===== config.mk =====
export PLATFORM = ihp-sg13g2
export DESIGN_NAME = fixed_to_float_flat
export DESIGN_NICKNAME = d
export VERILOG_FILES = /design/src/rtl/fixed_to_float_if.sv /design/src/rtl/fixed_to_float.sv /design/src/flat_wrapper.sv
export SDC_FILE = /design/constraint.sdc
export NUM_CORES = 1
export LEC_CHECK = 0
export CAP_MARGIN = 20
export CORE_ASPECT_RATIO = 1.5
export CORE_MARGIN = 20
export CORE_UTILIZATION = 40
export CTS_CLUSTER_SIZE = 5
export DETAILED_ROUTE_END_ITERATION = 6
export DONT_BUFFER_PORTS = 1
export SLEW_MARGIN = 10
export SYNTH_ARGS = -nofsm -noshare
export SYNTH_HDL_FRONTEND = slang
export SYNTH_SLANG_ARGS = --single-unit

===== constraint.sdc =====
create_clock -name clk -period 3.17 [get_ports clk]
set_input_delay 0 -clock clk [delete_from_list [all_inputs] [get_ports clk]]
set_output_delay 0 -clock clk [all_outputs]
set_load 0.02 [all_outputs]

===== src/rtl/fixed_to_float_if.sv =====
// Sample stream bus for fixed_to_float: fixed-point samples in, IEEE-754 single out.
interface fixed_to_float_if #(
  parameter int unsigned W = 32
);
  logic         in_valid;
  logic [W-1:0] fixed_in;
  logic         out_valid;
  logic [31:0]  result;

  // Producer side: drives samples, observes converted results
  modport master (
    output in_valid,
    output fixed_in,
    input  out_valid,
    input  result
  );

  // Converter side
  modport slave (
    input  in_valid,
    input  fixed_in,
    output out_valid,
    output result
  );
endinterface


===== src/rtl/fixed_to_float.sv =====
// fixed_to_float: 3-stage signed fixed-point (W bits, FRAC_BITS fractional)
// to IEEE-754 single converter, advancing only when clk_en is high.
// Stage 1 sign/magnitude, stage 2 normalise, stage 3 round and pack.
// Build option FIX2FLT_RNE_EN: round-to-nearest-even; otherwise truncate.
module fixed_to_float #(
  parameter int unsigned W         = 32,
  parameter int unsigned FRAC_BITS = 30
) (
  input logic           clk,
  input logic           reset,
  input logic           clk_en,
  fixed_to_float_if.slave bus
);

  localparam int unsigned PW   = (W > 1) ? $clog2(W) : 1;
  localparam int unsigned FW   = ((W - 1) < 25) ? 25 : (W - 1);
  localparam int unsigned EOFF = 127 - FRAC_BITS;

  logic         s1_valid;
  logic         s1_sign;
  logic [W-1:0] s1_mag;

  logic          s2_valid;
  logic          s2_sign;
  logic          s2_zero;
  logic [PW-1:0] s2_p;
  logic [W-1:0]  s2_norm;

  logic        out_valid_q;
  logic [31:0] result_q;

  logic [PW-1:0] p_c;
  logic [W-1:0]  norm_c;
  logic [FW-1:0] ext_c;
  logic [22:0]   frac_c;
  logic [22:0]   frac_rnd_c;
  logic [7:0]    exp_c;
  logic [7:0]    exp_rnd_c;
  logic          unused_c;

  // Stage 1: split sign and take magnitude; -2^(W-1) maps to 2^(W-1) exactly
  always_ff @(posedge clk) begin
    if (reset) begin
      s1_valid <= 1'b0;
      s1_sign  <= 1'b0;
      s1_mag   <= '0;
    end else if (clk_en) begin
      s1_valid <= bus.in_valid;
      s1_sign  <= bus.fixed_in[W-1];
      s1_mag   <= bus.fixed_in[W-1] ? (~bus.fixed_in + W'(1)) : bus.fixed_in;
    end
  end

  // Leading-one priority encoder and barrel shift to put the leading one on top
  always_comb begin
    p_c = '0;
    for (int unsigned i = 0; i < W; i++) begin
      if (s1_mag[i]) p_c = PW'(i);
    end
    norm_c = s1_mag << (PW'(W - 1) - p_c);
  end

  // Stage 2: register normalised magnitude, leading-one index and zero flag
  always_ff @(posedge clk) begin
    if (reset) begin
      s2_valid <= 1'b0;
      s2_sign  <= 1'b0;
      s2_zero  <= 1'b1;
      s2_p     <= '0;
      s2_norm  <= '0;
    end else if (clk_en) begin
      s2_valid <= s1_valid;
      s2_sign  <= s1_sign;
      s2_zero  <= (s1_mag == '0);
      s2_p     <= p_c;
      s2_norm  <= norm_c;
    end
  end

  // Fraction extraction below the hidden one, zero-padded when narrower than 25 bits
  always_comb begin
    ext_c  = FW'(s2_norm[W-2:0]) << (FW - (W - 1));
    frac_c = ext_c[FW-1 -: 23];
    exp_c  = 8'(EOFF) + 8'(s2_p);
  end

`ifdef FIX2FLT_RNE_EN
  logic        guard_c;
  logic        sticky_c;
  logic        round_up_c;
  logic [23:0] frac_sum_c;

  // Round to nearest even; a carry out of the fraction bumps the exponent
  always_comb begin
    guard_c    = ext_c[FW-24];
    sticky_c   = |ext_c[FW-25:0];
    round_up_c = guard_c & (sticky_c | frac_c[0]);
    frac_sum_c = 24'(frac_c) + 24'(round_up_c);
    frac_rnd_c = frac_sum_c[22:0];
    exp_rnd_c  = exp_c + 8'(frac_sum_c[23]);
    unused_c   = s2_norm[W-1];
  end
`else
  // Truncation toward zero: bits below the fraction are dropped
  always_comb begin
    frac_rnd_c = frac_c;
    exp_rnd_c  = exp_c;
    unused_c   = ^{s2_norm[W-1], ext_c[FW-24:0]};
  end
`endif

  // Stage 3: pack the float; result holds its last valid value when idle
  always_ff @(posedge clk) begin
    if (reset) begin
      out_valid_q <= 1'b0;
      result_q    <= 32'h0000_0000;
    end else if (clk_en) begin
      out_valid_q <= s2_valid;
      if (s2_valid) begin
        result_q <= s2_zero ? 32'h0000_0000 : {s2_sign, exp_rnd_c, frac_rnd_c};
      end
    end
  end

  assign bus.out_valid = out_valid_q;
  assign bus.result    = result_q;

endmodule


===== src/flat_wrapper.sv =====
// flat-port wrapper written by rule: the top's interface ports become plain ports
module fixed_to_float_flat 
#(
  parameter int unsigned W         = 32,
  parameter int unsigned FRAC_BITS = 30
)
  (clk, reset, clk_en, bus_in_valid, bus_fixed_in, bus_out_valid, bus_result);
  fixed_to_float_if #(.W(W)) bus_i ();
  input logic clk;
  input logic reset;
  input logic clk_en;
  input wire logic [$bits(bus_i.in_valid)-1:0] bus_in_valid;
  input wire logic [$bits(bus_i.fixed_in)-1:0] bus_fixed_in;
  output wire logic [$bits(bus_i.out_valid)-1:0] bus_out_valid;
  output wire logic [$bits(bus_i.result)-1:0] bus_result;
  assign bus_i.in_valid = bus_in_valid;
  assign bus_i.fixed_in = bus_fixed_in;
  assign bus_out_valid = bus_i.out_valid;
  assign bus_result = bus_i.result;
  fixed_to_float #(.W(W), .FRAC_BITS(FRAC_BITS)) u_core (.clk(clk), .reset(reset), .clk_en(clk_en), .bus(bus_i));
endmodule

## After elaboration in Yosys (flattened, before gate mapping)

Cells that the tools add are included.

- Bits in read-only memories: 0
- Latch bits: 0
- Memories kept: 0
- Word-level logic and storage cells: 50
- Register bits: 106
- Output and inout port bits: 33
- Bits in writable memories: 0

- Mux-type cells: 33
- Add/subtract/negate cells: 3
- Shifts and indexed selects: 1
- Div/mod/pow operators: 0
- Reductions and logical operators: 2
- $lt $le $gt $ge: 0
- Eq/ne operators: 0
- Multipliers: 0
- Bitwise gates (word level): 1

Operators with widths:

| cell | count |
|---|---|
| $mux W5 | 16 |
| $mux W32 | 2 |
| $add A32 B1 Y32 const B | 1 |
| $logic_not A32 Y1 | 1 |
| $mux W4 | 8 |
| $not A32 Y32 | 1 |
| $shl A32 B5 Y31 | 1 |
| $mux W3 | 4 |
| $add A7 B5 Y8 const A | 1 |
| $sub A5 B5 Y5 const A | 1 |
| $mux W2 | 2 |
| $reduce_and A2 Y1 | 1 |
| $mux W1 | 1 |

## Depth between registers and ports, before layout

Gate-level depths: netlist (run 1).

- Depth in word-level cells: 33
- Gate-level depth with buffers: 13
- Mapped depth without buffers: 10

## Worst setup path before layout (run 1)

Ideal clock, no wire load.

- Path kind: register to register
- Start point: reg u_core.s1_mag[29]
- End point: reg u_core.s2_norm[26]
- Stages on the path, launching flop included: 14
- Required time: 3,049 ps
- Slack: 1,432 ps
- Arrival: 1,617 ps
- Setup time: 121 ps
- Period minus slack after synthesis: 1,738 ps
- Buffers on the path: 3
- Cell sequence: dfrbpq_1 > buf_2 > or2_1 > nor3_1 > and3_1 > a21o_1 > buf_4 > buf_4 > mux2_1 > mux4_1 > a22oi_1 > nor2_1 > nor3_1 > nor2_1

- Word-level cells in the longest chain between the ends: 5

Ends and longest elaborated chain:

| what | RTL line | RTL |
|---|---|---|
| start: declaration | fixed_to_float.sv:21 | `logic [W-1:0] s1_mag;` |
| start signal: assignment | fixed_to_float.sv:50 | `s1_mag <= bus.fixed_in[W-1] ? (~bus.fixed_in + W'(1)) : bus.fixed_in;` |
| $mux W5 (3 in series) | fixed_to_float.sv:58 | `if (s1_mag[i]) p_c = PW'(i);` |
| $sub A5 B5 Y5 | fixed_to_float.sv:60 | `norm_c = s1_mag << (PW'(W - 1) - p_c);` |
| $shl A32 B5 Y31 (*) | fixed_to_float.sv:60 |  |
| end signal: assignment | fixed_to_float.sv:76 | `s2_norm <= norm_c;` |
| end: declaration | fixed_to_float.sv:27 | `logic [W-1:0] s2_norm;` |

Mark *: on every way between the ends. The rest lies on a longest branch, timed or not.
A chain may end at the register's enable or synchronous reset.

## Worst setup path after layout (run 1)

- Start point: reg u_core.s1_mag[6]
- End point: reg u_core.s2_norm[22]

- Word-level cells in the longest chain between the ends: 28

Ends and longest elaborated chain:

| what | RTL line |
|---|---|
| $mux W3 (2 in series) | fixed_to_float.sv:58 |
| $mux W4 (8 in series) | fixed_to_float.sv:58 |
| $mux W5 (16 in series) | fixed_to_float.sv:58 |
| $sub A5 B5 Y5 | fixed_to_float.sv:60 |
| $shl A32 B5 Y31 (*) | fixed_to_float.sv:60 |

Marked as above.

==> impl_results.md, run 1 <==
- Starting Density: 40.6%
- Commonest cells after routing, fill and taps aside: nor2_1, dfrbpq_1, tiehi
- Max-fanout violation count: 1
- CTS Root Cell: buf_8
- Placer Congestion: 0.516
- Die height: 254 um
- CP Launch Type: flip-flop
- Die width: approximately 180 um
- Violated checks: fanout limit
- Seq cells post-synth: between 90 and 100
- Worst slew pin tran: 364 ps
- Crit path DAT: 2500 ps
- Rel. slew slack: 85.5%
- Total CTS buffers: 17
- Cell Chain, Critical Path: or4_1 > a21oi_1 > o21ai_1 > a21o_1 > buf_1 > buf_1 > mux2_1 > mux2_1 > a221oi_1 > nand2_1 > a221oi_1 > nor4_1
- Fill count: 1,844
- CP startpoint: u_core.s1_mag[6]
- Netlist cell types: 32
- Commonest non-fill, non-tap cell in the layout: nor2_1
- Crit path time final: around 2300 ps
- Share of layout cells above drive strength 1: ~2.1%
- P&R area growth vs syn: 16.9%
- Vias in the first global route: 6,132
- Clock buffer depth: 2
- Fin. Hold Viols: 0
- First-pass GRT wire length: 40,000 um
- Via-to-Cell Ratio: 6.23
- # diodes: 0
- Hold Crit Depth: 5
- Cts hold-fix bufs: 43
- Largest net degree at the start of global routing: 78
- Post-DP HPWL: between 15,000 and 20,000 um
- Fin cells: 999
- Post-route cell area: 14,300 um^2
- Status: finished, violations left
- Tap Cells: 0
- Cells after Synth: between 800 and 900
- Synth Cell Area: 12,300 um^2
- Kind of critical path: flip-flop to flip-flop
- Yosys warnings: 1
- P_leak: 1050 nW
- WP data required: 3340 ps
- Peak supply drop: 4.64 mV
- Gr ovfl total: 0
- Skew final: approximately 20 ps
- Nets@finish: 1,022
- Initial antenna violation count: 0
- CTS resizes: 0
- I/O pins: 69
- Max stage delay cell, worst path: dfrbpq_1
- Setup slack after placement: 861 ps
- Multi-input logic area: 6670 um^2
- Drt wl/cell: 26.3 um
- Critical R2R Launch: u_core.s1_mag[6]
- Final setup viols: 0
- DRC Markers: 0
- Hold_sp: bus_fixed_in[6]
- Cell Pwr Density: 257 nW/um^2
- Post-CTS Setup Bufs: 0
- Placed Instances: 896
- Max Cap Viol: 0
- Clock transition at path regs: 30 ps
- Gr usage total: 7.38%
- Worst hold margin: about 18 ps
- Clock latency on the worst-skew pair: 310 ps
- CTS tree: built
- Worst Hold Class: primary input to flip-flop
- CP Max Fanout: 8
- RSZ-0062 raised after global routing: no
- Total Neg Setup Slack: 0 ps
- Via count: 6,221
- Antenna-violating nets left: 0
- Drt first pass iters: 4
- Total power: 3.68 mW
- Slowest cell delay on critical path: 270 ps
- DIE AREA: 46,500 um^2
- Achievable frequency: 429 MHz
- Initial DRC count: 396
- Cell row count: 56
- Post-detailed-routing wire length: 26,300 um
- Register Area: 4750 um^2
- Final WS setup: 839 ps
- Final design utilization: between 40% and 50%
- Area after DPL: 12,600 um^2
- Seq/Total Area, Yosys: 38.8%
- Htree depth: 4
- Floorplan core area: about 30,000 um^2
- Nature of the critical path endpoint: flip-flop
- Clock tree sinks: 97
- Avg Inst Size Synth: 14.6 um^2
- Worst R2R Path Depth: 12
- Final period utilization: 73.5%
- Fin. max-slew vios: 0
- I/O Buffers: 0
## state kept, by name, indices dropped and copies added, names as in the netlist
name,count
u_core.bus.out_valid,1
u_core.bus.result,31
u_core.s1_mag,32
u_core.s1_sign,1
u_core.s1_valid,1
u_core.s2_norm,23
u_core.s2_p,5
u_core.s2_sign,1
u_core.s2_valid,1
u_core.s2_zero,1
## cell families (layout without fill, tap and decap cells)
logic type / Yosys count / count (layout) / synth area share, %
xor+xnor: 33 / 33 / 3.91
mux: 63 / 63 / 11.0
simple gates: 350 / 350 / 24.8
buf+inv: 110 / 173 / 6.81
compound gates: 186 / 186 / 14.7
flops: 97 / 97 / 38.8
other cells: 1 / 97 / 0.0592
## synth_stat cells
| library cell | n | area share (%) |
|---|---|---|
| buf_1 | 65 | 3.8 |
| or4_1 | 6 | 0.71 |
| mux4_1 | 10 | 3.1 |
| dfrbpq_1 | 97 | 39 |
| nand2b_1 | 14 | 1.0 |
| nor2_1 | 104 | 6.2 |
| a22oi_1 | 17 | 1.5 |
| inv_1 | 20 | 0.89 |
| xor2_1 | 18 | 2.1 |
| nand2_1 | 88 | 5.2 |
| xnor2_1 | 15 | 1.8 |
| a21o_1 | 4 | 0.41 |
| nand3b_1 | 27 | 2.8 |
| nor3_2 | 1 | 0.13 |
| mux2_1 | 53 | 7.8 |
| or3_1 | 1 | 0.10 |
| a21oi_2 | 1 | 0.12 |
| and2_1 | 10 | 0.74 |
| buf_2 | 20 | 1.5 |
| a21oi_1 | 79 | 5.8 |
| buf_4 | 5 | 0.59 |
| nor4_2 | 2 | 0.36 |
| a221oi_1 | 12 | 1.4 |
| or2_1 | 17 | 1.3 |
| nand4_1 | 5 | 0.44 |
| tiehi | 1 | 0.059 |
| o21ai_1 | 73 | 5.4 |
| nor4_1 | 9 | 0.80 |
| and3_1 | 6 | 0.62 |
| nand3_1 | 18 | 1.3 |
| nor2b_1 | 14 | 1.0 |
| nor3_1 | 28 | 2.1 |
## layer usage
metal   vias up  GRT usage [%]  part of all wire [%]  wire length (um)
Metal1     3179              -                     -                 -
Metal2     2840           20.0                    53             14000
Metal3      202           10.4                    41             10900
Metal4        0          0.336                   5.3              1410
Metal5        -              0                     0                 0
## worst max-delay path, delay by kind of cell, from the launching register on
kind / cells / cell delay (ps)
flip-flops: 1 / 270
AO/OA/AOI/OAI: 5 / 800
multiplexers: 2 / 360
buffers and inverters: 2 / 460
AND/OR/NAND/NOR: 3 / 310
## layout make-up
class                      count  share of cell area [%]
timing repair buffer         121                    8.85
clock buffer                  17                    5.23
inverter                      20                   0.760
tie                           97                    4.91
sequential                    97                    33.2
clock inverter                15                   0.570
multi-input combinational    632                    46.5
## final timing paths
check                                          end  slack (ps)
worst max register to register  u_core.s2_norm[22]         840
worst min register to register  u_core.s2_norm[13]         280
worst max-delay path            u_core.s2_norm[22]         840
worst min-delay path              u_core.s1_mag[7]          20
## power breakdown
| part | switching (mW) | total, mW | internal [mW] |
|---|---|---|---|
| combinational | 0.373 | 0.723 | 0.349 |
| clock | 0.393 | 1.16 | 0.770 |
| sequential | 0.0491 | 1.80 | 1.75 |
Note: power is estimated with default switching activity, not from simulation.
==> inputs of run 2 (changes only) <==
--- a/config.mk
+++ b/config.mk
@@ -5,6 +5,7 @@
 export SDC_FILE = /design/constraint.sdc
 export NUM_CORES = 1
 export LEC_CHECK = 0
+export ABC_AREA = 1
 export CAP_MARGIN = 20
 export CORE_ASPECT_RATIO = 1.5
 export CORE_MARGIN = 20
==> constraint.sdc (replaced) <==
create_clock -name clk -period 2.3 [get_ports clk]
set_input_delay 0 -clock clk [delete_from_list [all_inputs] [get_ports clk]]
set_output_delay 0 -clock clk [all_outputs]
set_load 0.02 [all_outputs]
==> impl_results.md, run 2 <==
- Synth Cell Area: 11,300 um^2 (-7.6%)
- Cell row count: 53 (-5.4%)
- Commonest cells in the netlist: nand2_1, nand3_1, dfrbpq_1
- Gr usage total: 7.95% (+0.57 points)
- Most used cell, CP: nor2_2
- First-pass GRT wire length: 40,800 um (+2.1%)
- Worst Setup EP: u_core.s1_mag[26]
- WP data required: 2480 ps (-860 ps)
- Total CTS buffers: 17 (unchanged)
- Worst slew pin tran: 318 ps (-45.6 ps)
- Hold Crit Depth: 1 (-4)
- Vias in the first global route: 6,580 (+7.3%)
- RSZ-0062 raised after global routing: yes
- Floorplan core area: 27,400 um^2 (-9.2%)
- Worst R2R Path Depth: 38 (+26)
- Crit path DAT: 2490 ps (about the same)
- Worst hold margin: -247 ps (-265 ps)
- Final period utilization: 100%
- Largest net degree at the start of global routing: 61 (-22%)
- Commonest cells after routing, fill and taps aside: nand3_1, buf_1, dlygate4sd3_1
- Htree depth: 4 (unchanged)
- Seq/Total Area, Yosys: 41.9% (+3.2 points)
- Initial DRC count: 375 (-5.3%)
- I/O Buffers: 0 (unchanged)
- WL Metal3: 10,500 um (-4.1%)
- Kind of critical path: primary input to flip-flop
- Fin. max-slew vios: 0 (unchanged)
- Rel. slew slack: 87.3% (+1.8 points)
- Netlist cell types: 27 (-16%)
- Peak supply drop: 7.83 mV (+69%)
- Slowest cell delay on critical path: 150 ps (-120 ps)
- Crit path time final: 2310 ps
- DRC Markers: 0 (unchanged)
- Yosys warnings: 1 (unchanged)
- Die height: 246 um (-3.2%)
- Wire length on Metal2: 14,900 um (+6.5%)
- Avg Inst Size Synth: 13.0 um^2 (-11%)
- Max stage delay cell, worst path: nand3b_1
- Final WS setup: -10.1 ps (-849 ps)
- Clock buffer depth: 2 (unchanged)
- Die width: 177 um (-3.0%)
- Final design utilization: 58.9% (+11 points)
- Setup slack after placement: -96.8 ps (-958 ps)
- Starting Density: 41.4% (+0.72 points)
- Post-DP HPWL: 18,000 um (-1.8%)
- Share of layout cells above drive strength 1: 14.4% (+12 points)
- P&R area growth vs syn: 42.5%
- Commonest non-fill, non-tap cell in the layout: nand3_1
- Drt wl/cell: 22.0 um (-17%)
- Clock tree sinks: 97 (unchanged)
- Violated checks: hold timing, fanout limit, setup timing
- CTS Root Cell: buf_8
- Metal4 wire len: 1280 um (-8.8%)
- Nature of the critical path endpoint: flip-flop
- CP startpoint: bus_fixed_in[0]
- Cells after Synth: 871 (+3.7%)
- Max-fanout violation count: 1 (unchanged)
- CP Max Fanout: 3 (-5)
- Most flop-heavy register: u_core.s1_mag
- Post-synth top area share: 41.9% (+3.2 points)
- Via-to-Cell Ratio: 5.60 (-10%)
- Post-synth top area cell: dfrbpq_1
- Post-detailed-routing wire length: 26,700 um (+1.3%)
- Clock transition at path regs: 30 ps (about the same)
- I/O pins: 69 (unchanged)
- Fin. Hold Viols: 19 (+19)
- Skew final: 13.1 ps (-6.52 ps)
- Main flop type after synthesis: dfrbpq_1
- Antenna-violating nets left: 0 (unchanged)
- Tap Cells: 0 (unchanged)
- Final setup viols: 3 (+3)
- Status: finished, violations left
- Reg2reg end: u_core.s2_norm[29]
- P_leak: 809 nW (-23%)
- Worst Hold Class: primary input to flip-flop
- Critical R2R Launch: u_core.s1_mag[2]
- Gr ovfl total: 0 (unchanged)
- CTS tree: built
- DIE AREA: 43,700 um^2 (-6.2%)
- Achievable frequency: roughly 430 MHz
- Reg2reg setup slack: -10 ps (-850 ps)
- Most numerous cell in the Yosys netlist: nand2_1
- Clock latency on the worst-skew pair: 300 ps (about the same)
- Max reg flops: 32 (unchanged)
- Nets@finish: 1,237 (+21%)
- Area contributors post-synth: dfrbpq_1, nand2_1, nand3_1, a21oi_1, o21ai_1
- CP Launch Type: primary input
- Max Cap Viol: 0 (unchanged)
- Cell Pwr Density: 328 nW/um^2 (+28%)
- Via count: 6,804 (+9.4%)
- Drt first pass iters: 4 (unchanged)
- Initial antenna violation count: 0 (unchanged)
- # diodes: 0 (unchanged)
- Placer Congestion: 0.509 (-1.2%)
- Seq cells post-synth: 97 (unchanged)
-- run 2: kinds of logic (layout without fill, tap and decap cells) --
logic type / count (synthesis) / count (layout) / synth area share [%]
buffers and inverters: 116 / 363 / 6.56
flip-flops: 97 / 97 / 41.9
other: 1 / 97 / 0.0640
XOR/XNOR: 29 / 29 / 3.71
AO/OA/AOI/OAI: 187 / 187 / 15.6
AND/OR/NAND/NOR: 441 / 441 / 32.2
-- run 2: power by group --
group / internal (mW) / switching (mW)
clock network: 1.06 / 0.544
logic: 0.549 / 0.657
registers: 2.43 / 0.0570
total: 4.03 / 1.26
-- run 2: worst min-delay path by stage --
stage	from	slack, ps	to
after floorplan	bus_fixed_in[0]	100	u_core.s1_mag[0]
after CTS	reset	-230	u_core.s1_mag[31]
final	reset	-250	u_core.s1_mag[31]
after global routing	reset	-280	u_core.s1_mag[31]
after global placement	reset	80	u_core.bus.out_valid
after detailed placement	reset	80	u_core.bus.out_valid
-- run 2: layout make-up --
cell class / instances / area, um^2
fill: 1518 / 11300
clock inverter: 15 / 81.6
multi-input combinational: 657 / 6250
sequential: 97 / 4760
timing repair buffer: 272 / 3260
tie: 97 / 704
inverter: 59 / 347
clock buffer: 17 / 749
-- run 2: per-layer routing --
layer   vias to the layer above  global-route usage, %  share of wire (%)
Metal1                     3568                      -                  -
Metal2                     3048                   21.2                 56
Metal3                      188                   11.3                 39
Metal4                        0                  0.428                4.8
Metal5                        -                      0                  0
-- run 2: worst max-delay path, delay by kind of cell --
family                 cells  cell delay, ps
AND/OR/NAND/NOR           19            1700
AO/OA/AOI/OAI              2             140
buffers and inverters      9             530
XOR/XNOR                   1             120
-- run 2: what timing repair did --
action	4_1_cts	5_1_grt
endpoints found under the hold margin	97	18
pin swaps	18	59
gates resized for setup	45	92
hold buffers	119	3
setup buffers	26	35
gates cloned	0	0
endpoints found under the setup margin	21	36
-- run 2: metrics by stage --
step	instances	power, mW	area [um^2]	TNS (ps)
6_report	1214	5.29	16100	-20.9
5_1_grt	1214	5.52	16100	-3680
3_5_place_dp	1006	3.35	12400	-945
2_1_floorplan	967	3.08	12000	0
4_1_cts	1183	5.19	15600	-34.1
3_3_place_gp	1006	3.34	12400	-462
